`src/rtl/uart_tx_ctrl.sv`:
```
// uart_tx_ctrl
//
// Purpose:
//   Drains the UART transmit FIFO and serialises each word onto the tx pin as
//   a start bit (0), DATA_WIDTH data bits sent LSB first, an optional
//   even-parity bit, and a stop bit (1). Each bit lasts CLKS_PER_BIT cycles.
//   The controller owns the FIFO read handshake, so software only needs to
//   write words into the FIFO.
//
// Optional feature:
//   Define UART_TX_PARITY_EN to add a PARITY state between DATA and STOP.
//   That state drives the even-parity bit, which is the XOR of all data bits.
//   With the macro undefined, DATA goes straight to STOP and no parity logic
//   is built.
//
// Ports:
//   clk           - single clock; all state changes on its rising edge
//   rst           - asynchronous, active-low reset
//   enable        - permits a new frame to start; an in-flight frame always
//                   completes
//   fifo_data_out - FIFO read data, valid the cycle after fifo_read_en
//   fifo_empty    - FIFO empty flag
//   fifo_read_en  - FIFO pop strobe, high for the single FETCH cycle
//   tx            - registered serial output, idles high
//   busy          - high in every state except IDLE

module uart_tx_ctrl #(
    parameter int DATA_WIDTH   = 8,
    parameter int CLKS_PER_BIT = 868
) (
    input  logic                  clk,
    input  logic                  rst,
    input  logic                  enable,
    input  logic [DATA_WIDTH-1:0] fifo_data_out,
    input  logic                  fifo_empty,
    output logic                  fifo_read_en,
    output logic                  tx,
    output logic                  busy
);

    localparam int CNT_W = $clog2(CLKS_PER_BIT);
    localparam int IDX_W = (DATA_WIDTH > 1) ? $clog2(DATA_WIDTH) : 1;
    localparam logic [CNT_W-1:0] BAUD_LAST = CNT_W'(CLKS_PER_BIT - 1);
    localparam logic [IDX_W-1:0] IDX_LAST  = IDX_W'(DATA_WIDTH - 1);

    typedef enum logic [2:0] {
        IDLE,
        FETCH,
        LOAD,
        START,
        DATA,
`ifdef UART_TX_PARITY_EN
        PARITY,
`endif
        STOP
    } state_t;

    state_t                state_q, state_d;
    logic [DATA_WIDTH-1:0] shift_q, shift_d;
    logic [CNT_W-1:0]      baud_q,  baud_d;
    logic [IDX_W-1:0]      idx_q,   idx_d;
    logic                  tx_q,    tx_d;
    logic                  baud_last;
`ifdef UART_TX_PARITY_EN
    logic                  parity_q, parity_d;
`endif

    // State register. The async reset drops tx high at once and discards any
    // word that has already been popped.
    always_ff @(posedge clk or negedge rst) begin
        if (!rst) begin
            state_q  <= IDLE;
            shift_q  <= '0;
            baud_q   <= '0;
            idx_q    <= '0;
            tx_q     <= 1'b1;
`ifdef UART_TX_PARITY_EN
            parity_q <= 1'b0;
`endif
        end else begin
            state_q  <= state_d;
            shift_q  <= shift_d;
            baud_q   <= baud_d;
            idx_q    <= idx_d;
            tx_q     <= tx_d;
`ifdef UART_TX_PARITY_EN
            parity_q <= parity_d;
`endif
        end
    end

    always_comb begin
        state_d      = state_q;
        shift_d      = shift_q;
        baud_d       = baud_q;
        idx_d        = idx_q;
`ifdef UART_TX_PARITY_EN
        parity_d     = parity_q;
`endif
        fifo_read_en = 1'b0;
        baud_last    = (baud_q == BAUD_LAST);

        case (state_q)
            IDLE: begin
                if (enable && !fifo_empty) begin
                    state_d = FETCH;
                end
            end

            FETCH: begin
                // The empty check keeps the strobe legal even if the FIFO
                // were drained by someone else between IDLE and FETCH.
                if (!fifo_empty) begin
                    fifo_read_en = 1'b1;
                    state_d      = LOAD;
                end else begin
                    state_d = IDLE;
                end
            end

            LOAD: begin
                shift_d  = fifo_data_out;
                baud_d   = '0;
                idx_d    = '0;
`ifdef UART_TX_PARITY_EN
                // Latch parity now, because the shift register is consumed
                // by the time the parity bit is sent.
                parity_d = ^fifo_data_out;
`endif
                state_d  = START;
            end

            START: begin
                if (baud_last) begin
                    baud_d  = '0;
                    state_d = DATA;
                end else begin
                    baud_d = baud_q + 1'b1;
                end
            end

            DATA: begin
                if (baud_last) begin
                    baud_d = '0;
                    if (idx_q == IDX_LAST) begin
`ifdef UART_TX_PARITY_EN
                        state_d = PARITY;
`else
                        state_d = STOP;
`endif
                    end else begin
                        idx_d   = idx_q + 1'b1;
                        shift_d = shift_q >> 1;
                    end
                end else begin
                    baud_d = baud_q + 1'b1;
                end
            end

`ifdef UART_TX_PARITY_EN
            PARITY: begin
                if (baud_last) begin
                    baud_d  = '0;
                    state_d = STOP;
                end else begin
                    baud_d = baud_q + 1'b1;
                end
            end
`endif

            STOP: begin
                if (baud_last) begin
                    baud_d  = '0;
                    state_d = IDLE;
                end else begin
                    baud_d = baud_q + 1'b1;
                end
            end

            default: begin
                state_d = IDLE;
            end
        endcase

        // tx is registered, so it is derived from the state being entered.
        // This makes the pin change on the same edge as the state.
        case (state_d)
            START:   tx_d = 1'b0;
            DATA:    tx_d = shift_d[0];
`ifdef UART_TX_PARITY_EN
            PARITY:  tx_d = parity_d;
`endif
            default: tx_d = 1'b1;
        endcase
    end

    assign tx   = tx_q;
    assign busy = (state_q != IDLE);

endmodule

```
`config.mk`:
```
export PLATFORM = asap7
export DESIGN_NAME = uart_tx_ctrl
export DESIGN_NICKNAME = d
export VERILOG_FILES = /design/src/rtl/uart_tx_ctrl.sv
export SDC_FILE = /design/constraint.sdc
export NUM_CORES = 1
export LEC_CHECK = 0
export BUFFER_PORTS_ARGS = -buffer_cell BUFx2_ASAP7_75t_R
export CELL_PAD_IN_SITES_DETAIL_PLACEMENT = 1
export CELL_PAD_IN_SITES_GLOBAL_PLACEMENT = 1
export CORE_ASPECT_RATIO = 1.5
export CORE_MARGIN = 3
export CORE_UTILIZATION = 30
export CORNER = BC
export DETAILED_ROUTE_END_ITERATION = 10
export GPL_TIMING_DRIVEN = 0
export PLACE_DENSITY_LB_ADDON = 0.1
export SYNTH_ARGS = -nofsm -noshare
export SYNTH_HDL_FRONTEND = slang
export SYNTH_SLANG_ARGS = --single-unit
```
`constraint.sdc`:
```
# times in ps, capacitances in fF
create_clock -name clk -period 200 [get_ports clk]
set_input_delay 50 -clock clk [delete_from_list [all_inputs] [get_ports clk]]
set_output_delay 50 -clock clk [all_outputs]
set_load 10 [all_outputs]
```
# == Word-level counts from Yosys, hierarchy flattened ==
# Cells that the tools add are included.
# totals
ff_bits,25
latch_bits,0
mem_bits_rw,0
mem_bits_ro,0
out_inout_bits,3
wordCells,45
mem_count,0
# classes
add_sub_neg,2
multipliers,0
n_div,0
magnitude_cmp,0
eq_ne,11
shifts,0
mux,18
bitwise,0
reduce_logical,8
# op_table
cell,count
2-to-1 mux 3 bit,7
one-hot mux 10 bit (2 select lines),1
one-hot mux 3 bit (6 select lines),1
2-to-1 mux 8 bit,2
one-hot mux 8 bit (2 select lines),1
"equality test 3 bit, second input constant",4
"adder 10 x 1 -> 10 bit, second input constant",1
"equality test 10 bit, second input constant",1
2-to-1 mux 10 bit,1
"equality test 3 x 2 -> 1 bit, second input constant",3
one-hot mux 3 bit (2 select lines),1
"!= test 2 bit, second input constant",2
nonzero test 2 bit,2
"adder 3 x 1 -> 3 bit, second input constant",1
"equality test 3 x 1 -> 1 bit, second input constant",1
logical NOT 3 bit,1
AND reduction 3 bit,1
nonzero test 3 bit,1
OR reduction 3 bit,1
2-to-1 mux 1 bit,2
2-to-1 mux 2 bit,1
one-hot mux 1 bit (2 select lines),1
logical AND 1 bit,1
logical NOT 1 bit,1

# == Depth between registers and ports, before layout ==
# Gate-level depths: netlist of the first run.
# logic_depth
ltp_word,6
depth_mapped,7
mapped_depth_nobuf,5

# == Worst setup path before layout of the first run ==
# Ideal clock, no wire load.
# synth_timing
path_kind,register to register
from,register baud_q[6]
to,"register tx_q, in the netlist tx"
setup_ps,5.5
t_arrival_ps,189.5
setup_slack_ps,5.0
path_stages_with_launch,7
path_buffers,1
period_less_slack_ps,195.0
cell_sequence,DFFASRHQNx1 > OR2x2 > OR5x1 > OR3x1 > AO221x1 > BUFx6f > OA31x2
# synth_via
elab_cells_between_ends,10
cone_classes,eq/ne: 3; mux: 7
# synth_lines
item,line,source
start: declaration,60,"logic [CNT_W-1:0] baud_q, baud_d;"
start signal: assignment,83,baud_q <= baud_d;
equality test 10 bit,101,baud_last = (baud_q == BAUD_LAST);
2-to-1 mux 8 bit,143,if (baud_last) begin
one-hot mux 8 bit (2 select lines),103,case (state_q)
named net shift_d[0],59,"logic [DATA_WIDTH-1:0] shift_q, shift_d;"
one-hot mux 1 bit (2 select lines),187,case (state_d)
named net tx_d,62,"logic tx_q, tx_d;"
end signal: assignment,85,tx_q <= tx_d;
end: declaration,62,
# The timed path passes the listed nets, and every way through them passes these cells. The select of a mux whose other input is x is not followed.
# A chain may end at the register's enable or synchronous reset.

# == Worst setup path after layout of the first run ==
# layout_timing
from,register state_q[0]
to,output fifo_read_en
# layout_via
elab_chain_len,2
# layout_lines
item,line,source
start: declaration,58,"state_t state_q, state_d;"
start signal: assignment,81,state_q <= state_d;
equality test 3 x 1 -> 1 bit,103,
2-to-1 mux 1 bit,103,
end: declaration,36,"output logic fifo_read_en,"
# No other way between the ends.

==> results of run 1 <==
[Yosys cell counts]
master,number
OA21x2,4
BUFx2,5
OR5x1,2
OR2x2,4
OAI21x1,5
AOI21x1,3
AND2x2,3
AO32x1,1
TIEHIx1,1
INVx1,25
AND4x1,5
NAND2x1,5
NOR2x1,11
OA31x2,1
BUFx6f,1
DFFASRHQNx1,25
NOR3x1,2
XOR2x2,1
AO221x1,7
OR3x1,11
AND5x1,3
AND3x1,8
OR3x2,1
OA211x2,2
AO21x1,9
OR4x1,4
XNOR2x2,1
[through the flow]
step	cell area [sq um]	worst slack (ps)	hold slack [ps]	cells	utilization, %
final	27.10	-0.2989	18.66	281	41.31
after global routing	27.10	-7.077	18.02	281	41.31
after CTS	26.51	-2.840	19.08	275	40.40
after detailed placement	24.93	-9.407	39.84	260	38.00
after global placement	24.93	-8.191	39.66	260	38.00
after floorplan	21.81	4.961	24.21	174	-
[cell type report]
cell class              count  area, sq um
well taps                  72        2.100
flip-flops and latches     25        9.477
plain buffers               4       0.4082
clock buffers               3       0.2187
multi-input cells          93        9.710
repair buffers             33        2.887
clock inverters             1      0.08748
fillers                   442        38.51
inverters                  25        1.123
tie cells                  25        1.094
[cell usage in the layout, fill, tap and decap left out, drive strengths merged]
| cell type | synthesis | layout |
|---|---|---|
| BUF | 6 | 40 |
| XNOR2 | 1 | 1 |
| OAI21 | 5 | 5 |
| OA211 | 2 | 2 |
| AO21 | 9 | 9 |
| OA31 | 1 | 1 |
| TIEHI | 1 | 25 |
| INV | 25 | 26 |
| AO221 | 7 | 7 |
| OR3 | 12 | 12 |
| AND3 | 8 | 8 |
| AND5 | 3 | 3 |
| XOR2 | 1 | 1 |
| DFFASRHQN | 25 | 25 |
| NOR2 | 11 | 11 |
| NAND2 | 5 | 5 |
| OR5 | 2 | 2 |
| OR2 | 4 | 4 |
| AND4 | 5 | 5 |
| AO32 | 1 | 1 |
| NOR3 | 2 | 2 |
| OR4 | 4 | 4 |
| AOI21 | 3 | 3 |
| AND2 | 3 | 3 |
| OA21 | 4 | 4 |
[final timing paths]
kind                                          end  slack [ps]                  start
max in group asynchronous            tx$_DFF_PN1_         143                    rst
max reg2reg                          tx$_DFF_PN1_           2  baud_q[1]$_DFFE_PN0P_
max                                  fifo_read_en        -0.3   state_q[0]$_DFF_PN0_
min                          state_q[2]$_DFF_PN0_          19                    rst
min reg2reg                 baud_q[9]$_DFFE_PN0P_          41  baud_q[9]$_DFFE_PN0P_
min in group clk           shift_q[7]$_DFFE_PN0P_          23       fifo_data_out[7]
[timing repair]
| action | CTS | global route |
|---|---|---|
| pin swaps | 3 | 8 |
| hold endpoints to repair | 0 | 0 |
| endpoints found under the setup margin | 14 | 16 |
| gates resized for setup | 14 | 4 |
| setup buffers | 11 | 8 |
[per-layer routing]
layer,up-vias,track usage [%],share of wire (%)
M7,-,0,0
M6,0,0,0
M5,0,1.246,4.8
M4,12,0.7068,5.5
M3,68,6.333,54
M2,892,5.039,35
M1,616,-,-
[worst reg2reg max path: cells and delay by family (launching register included)]
family	cells	stage delay [ps]
flops	1	60
buf+inv	1	22
simple gates	3	65
compound gates	2	41
[power by group]
| part | total (mW) | switching (mW) | internal, mW |
|---|---|---|---|
| sequential | 0.290 | 0.0498 | 0.240 |
| clock | 0.0865 | 0.0623 | 0.0243 |
| combinational | 0.417 | 0.210 | 0.207 |
[kinds of logic (layout without fill, tap and decap cells)]
family,count (synthesis),in the layout,synth area share (%)
flops,25,25,45.65
buf+inv,31,66,7.725
compound gates,32,32,17.91
xor+xnor,2,2,1.545
simple gates,59,59,26.97
other cells,1,25,0.2107
[flip-flops by register name (all words and copies together), names as in the netlist]
name     count
baud_q      10
idx_q        3
shift_q      8
state_q      3
tx           1
==> metrics.txt, run 1 <==
Pins Over Slew Limit=0; top cell type's share of synthesized area=45.65%; Max stage delay on crit path=~44 ps; H-tree depth=1; Final setup violation count=1; I/O pin count=15; GP Congestion=slightly above 0.5; Root Driver=BUFx2; leading area contributor after synthesis=DFFASRHQNx1; fraction of layout cells with a size suffix above 1=30.62%; hold_buf cts=0; worst hold path class=in2async; critical path's top delay family=flip-flops; Final ANT Viol Nets=0; status=finished, violations left; Remaining DRCs=0; M4 Wirelength=between 20 and 30 um; initial DRC count=48; Peak VDD IR=approximately 4500 uV; TritonCTS buffer count=3; RSZ-0062 raised after global routing=yes; number of port buffers=14; core area=65.61 sq um; slew margin rel.=roughly 74%; setup TNS=-0.2989 ps; Worst Skew=between 3 and 4 ps; post-synth cell types=27; synth-to-layout area growth=30.55%; clock latency at the later pin of the worst-skew pair=about 38 ps; Buf/Inv on CP=3; Setup CP Type=reg2out; leading post-synthesis cells by cell area=DFFASRHQNx1 46%, INVx1 5.3%, AO221x1 4.9%; Slowest-stage cell, CP=DFFASRHQNx1; post-DR wirelength/cell=approximately 1.7 um; critical path data arrival time=150 ps; max-cap violation count=0; Worst Tran Pin Value=~83 ps; register area share after synthesis=between 40% and 50%; WL M2=around 170 um; Worst R2R Path Depth=6; first-pass GRT wire length=approximately 760 um; final setup margin=-0.2989 ps; Die ar.=207.1 sq um; Syn. warnings=1; clk sink count=25; Final Hold Viols=0; Post-DP HPWL=around 340 um; Final #Nets=approximately 220; Clock transition at path regs=about 34 ps; Starting Density=a little under a third; failing checks=setup timing; fmax=about 5000 MHz; CP Depth=4; crit share post-route=100.1%; CTS tree=built; DR vias/cell=about 5.7; Tot Pwr=792.8 uW; CP Launch Type=flop; Critical Path, Cell by Cell=BUFx3 > INVx3 > AND4x1 > BUFx6f; Die H=16.19 um; M3 routed WL=about 260 um; largest net degree at the start of global routing=26; Worst Path Max Fanout=3; P_leak=approximately 14 nW; first-pass detailed-route iteration total=4; synthesized instance count=150; register bit total from synthesis=25; CP required=roughly 150 ps; via count=1588; CTS Buffer Depth=2; WL final=around 480 um; Die Wd=around 13 um; minimum clock period=200.3 ps; Site Rows=36; Netlist Area Pre-Place=approximately 21 sq um; vias in the first global route=between 1500 and 2000; Post-Syn Area per Cell=roughly 0.14 sq um; PD cells=slightly below 30000 mW/mm^2; gr usage total=under 10%; crit end category=primary output; global route overflow=0; antenna diode count=0
Note: power is estimated with default switching activity, not from simulation.
==> run 2: changes to the inputs <==
--- a/config.mk
+++ b/config.mk
@@ -12,9 +12,11 @@
 export CORE_MARGIN = 3
 export CORE_UTILIZATION = 30
 export CORNER = BC
+export CTS_CLUSTER_SIZE = 24
 export DETAILED_ROUTE_END_ITERATION = 10
 export GPL_TIMING_DRIVEN = 0
-export PLACE_DENSITY_LB_ADDON = 0.1
+export PLACE_DENSITY_LB_ADDON = 0.12
+export SETUP_SLACK_MARGIN = 30.0
 export SYNTH_ARGS = -nofsm -noshare
 export SYNTH_HDL_FRONTEND = slang
 export SYNTH_SLANG_ARGS = --single-unit
==> run 2 against run 1 <==
Net effect: the flow still finishes with violations (setup timing); sequential power about the same; clock power increased by 2.9%; via count increased by 5.8%; non-clock buffer count increased by 18; die area unchanged; clock skew increased by 1.2 ps; setup slack got worse by 2.8 ps; count of clock-buffer cells in the layout unchanged; routed wire length increased by 13%; design area increased by 13%; utilization increased by 5.5 points; sequential share of layout area decreased by 4.1 points.
==> metrics.txt, run 2 (synthesis gave the netlist of run 1 again) <==
Final ANT Viol Nets=0; Worst R2R Path Depth=9; Final #Nets=240; Die H=16.19 um; WL final=about 540 um; synth-to-layout area growth=47.82%; CP required=around 150 ps; DR vias/cell=about 5.6; number of port buffers=14; max reg flops=10; Slowest-stage cell, CP=DFFASRHQNx1; Critical Path, Cell by Cell=BUFx3 > INVx3 > AND4x2 > BUFx6f; largest net degree at the start of global routing=26; PD cells=31270 mW/mm^2; Fillers=~430; end of the critical path=fifo_read_en; Worst Tran Pin Value=around 87 ps; Largest Register=baud_q; Clock transition at path regs=~36 ps; Cell Area, Placed=about 25 sq um; Setup crit start=state_q[0]$_DFF_PN0_; hold_buf cts=0; status=finished, violations left; failing checks=setup timing; Peak VDD IR=~5200 uV; P_leak=18.28 nW; Die Wd=12.79 um; Worst Path Max Fanout=4; clock latency at the later pin of the worst-skew pair=between 30 and 40 ps; Pins Over Slew Limit=0; worst hold path class=in2async; Final setup violation count=1; Min Hold Slack=around 18 ps; CTS tree=built; first-pass GRT wire length=between 800 and 900 um; minimum clock period=between 200 and 250 ps; slew margin rel.=between 70% and 80%; post-placement setup slack=-4.781 ps; GP Congestion=slightly above 0.5; TritonCTS buffer count=3; R2R setup slack=0.7 ps; antenna diode count=0; global route overflow=0; Remaining DRCs=0; I/O pin count=15; CTS Buffer Depth=2; reg-to-reg startpoint=state_q[0]$_DFF_PN0_; RR Endpoint=tx$_DFF_PN1_; gr usage total=just over 3%; Final Hold Viols=0; commonest non-fill, non-tap cells in the layout=29 x BUFx3, 25 x DFFASRHQNx1, 25 x TIEHIx1; crit share post-route=101.5%; critical path data arrival time=around 150 ps; Post-DP HPWL=362.6 um; Max stage delay on crit path=about 44 ps; largest registers=baud_q (10), shift_q (8); fraction of layout cells with a size suffix above 1=around two fifths; core area=between 60 and 70 sq um; initial DRC count=34; crit end category=primary output; most common cell after layout, fill and taps aside=BUFx3; Worst Skew=5.019 ps; finished layout cell area=30.69 sq um; clk sink count=25; Site Rows=36; H-tree depth=1; first-pass detailed-route iteration total=4; final setup margin=-3.080 ps; Starting Density=between 30% and 40%; Root Driver=BUFx2; CP Launch Type=flop; post-DR wirelength/cell=1.796 um; fmax=around 4900 MHz; Setup CP Type=reg2out; vias in the first global route=1757; setup TNS=-3.080 ps; max-cap violation count=0; RSZ-0062 raised after global routing=yes; via count=1680; Die ar.=207.1 sq um
[run 2: cell count changes in the layout (fill, tap and decap cells not counted), sizes merged]
cell / previous run / this run
BUF: 40 / 58
[run 2: cell type report]
| class | instances | area [sq um] | share of cell area (%) |
|---|---|---|---|
| multi-input cells | 93 | 10.77 | 35.11 |
| flip-flops and latches | 25 | 9.477 | 30.88 |
| repair buffers | 49 | 5.001 | 16.29 |
| well taps | 72 | 2.100 | 6.841 |
| inverters | 25 | 1.181 | 3.848 |
| tie cells | 25 | 1.094 | 3.563 |
| plain buffers | 6 | 0.7582 | 2.470 |
| clock buffers | 3 | 0.2187 | 0.7126 |
| clock inverters | 1 | 0.08748 | 0.2850 |
[run 2: worst max-delay path: cells and delay by family, from the launching register on]
family                 cells  cell delay, ps
flip-flops                 1              44
buffers and inverters      3              41
AND/OR/NAND/NOR            1              26
[run 2: worst min-delay path by stage]
stage | cells past startpoint | end
2_1_floorplan | 0 | tx$_DFF_PN1_
3_3_place_gp | 1 | baud_q[9]$_DFFE_PN0P_
3_5_place_dp | 1 | baud_q[9]$_DFFE_PN0P_
4_1_cts | 1 | state_q[0]$_DFF_PN0_
5_1_grt | 1 | state_q[2]$_DFF_PN0_
6_report | 1 | state_q[2]$_DFF_PN0_
[run 2: what timing repair did]
action / in CTS / in global routing
endpoints found under the setup margin: 26 / 27
setup buffers: 28 / 6
pin swaps: 18 / 15
gates cloned: 0 / 1
resized for setup: 35 / 10
[run 2: metrics by stage]
stage / util [%] / cells / power, mW
2_1_floorplan: - / 174 / 0.6130
3_3_place_gp: 38.44 / 260 / 0.6610
3_5_place_dp: 38.44 / 260 / 0.6682
4_1_cts: 45.13 / 292 / 0.9012
5_1_grt: 46.78 / 299 / 0.9912
6_report: 46.78 / 299 / 0.9597
[run 2: layer usage]
layer | track usage [%] | wire length, um | vias to the layer above
M6 | 0 | 0 | 0
M5 | 1.131 | 17 | 0
M3 | 7.379 | 309 | 48
M1 | - | - | 652
M2 | 5.553 | 192 | 964
M4 | 0.5922 | 17 | 16
M7 | 0 | 0 | -
[run 2: power by group]
part / total, mW / switching, mW / internal, mW
sequential: 0.291 / 0.0514 / 0.240
clock: 0.0890 / 0.0647 / 0.0244
combinational: 0.579 / 0.255 / 0.324
total: 0.960 / 0.371 / 0.589
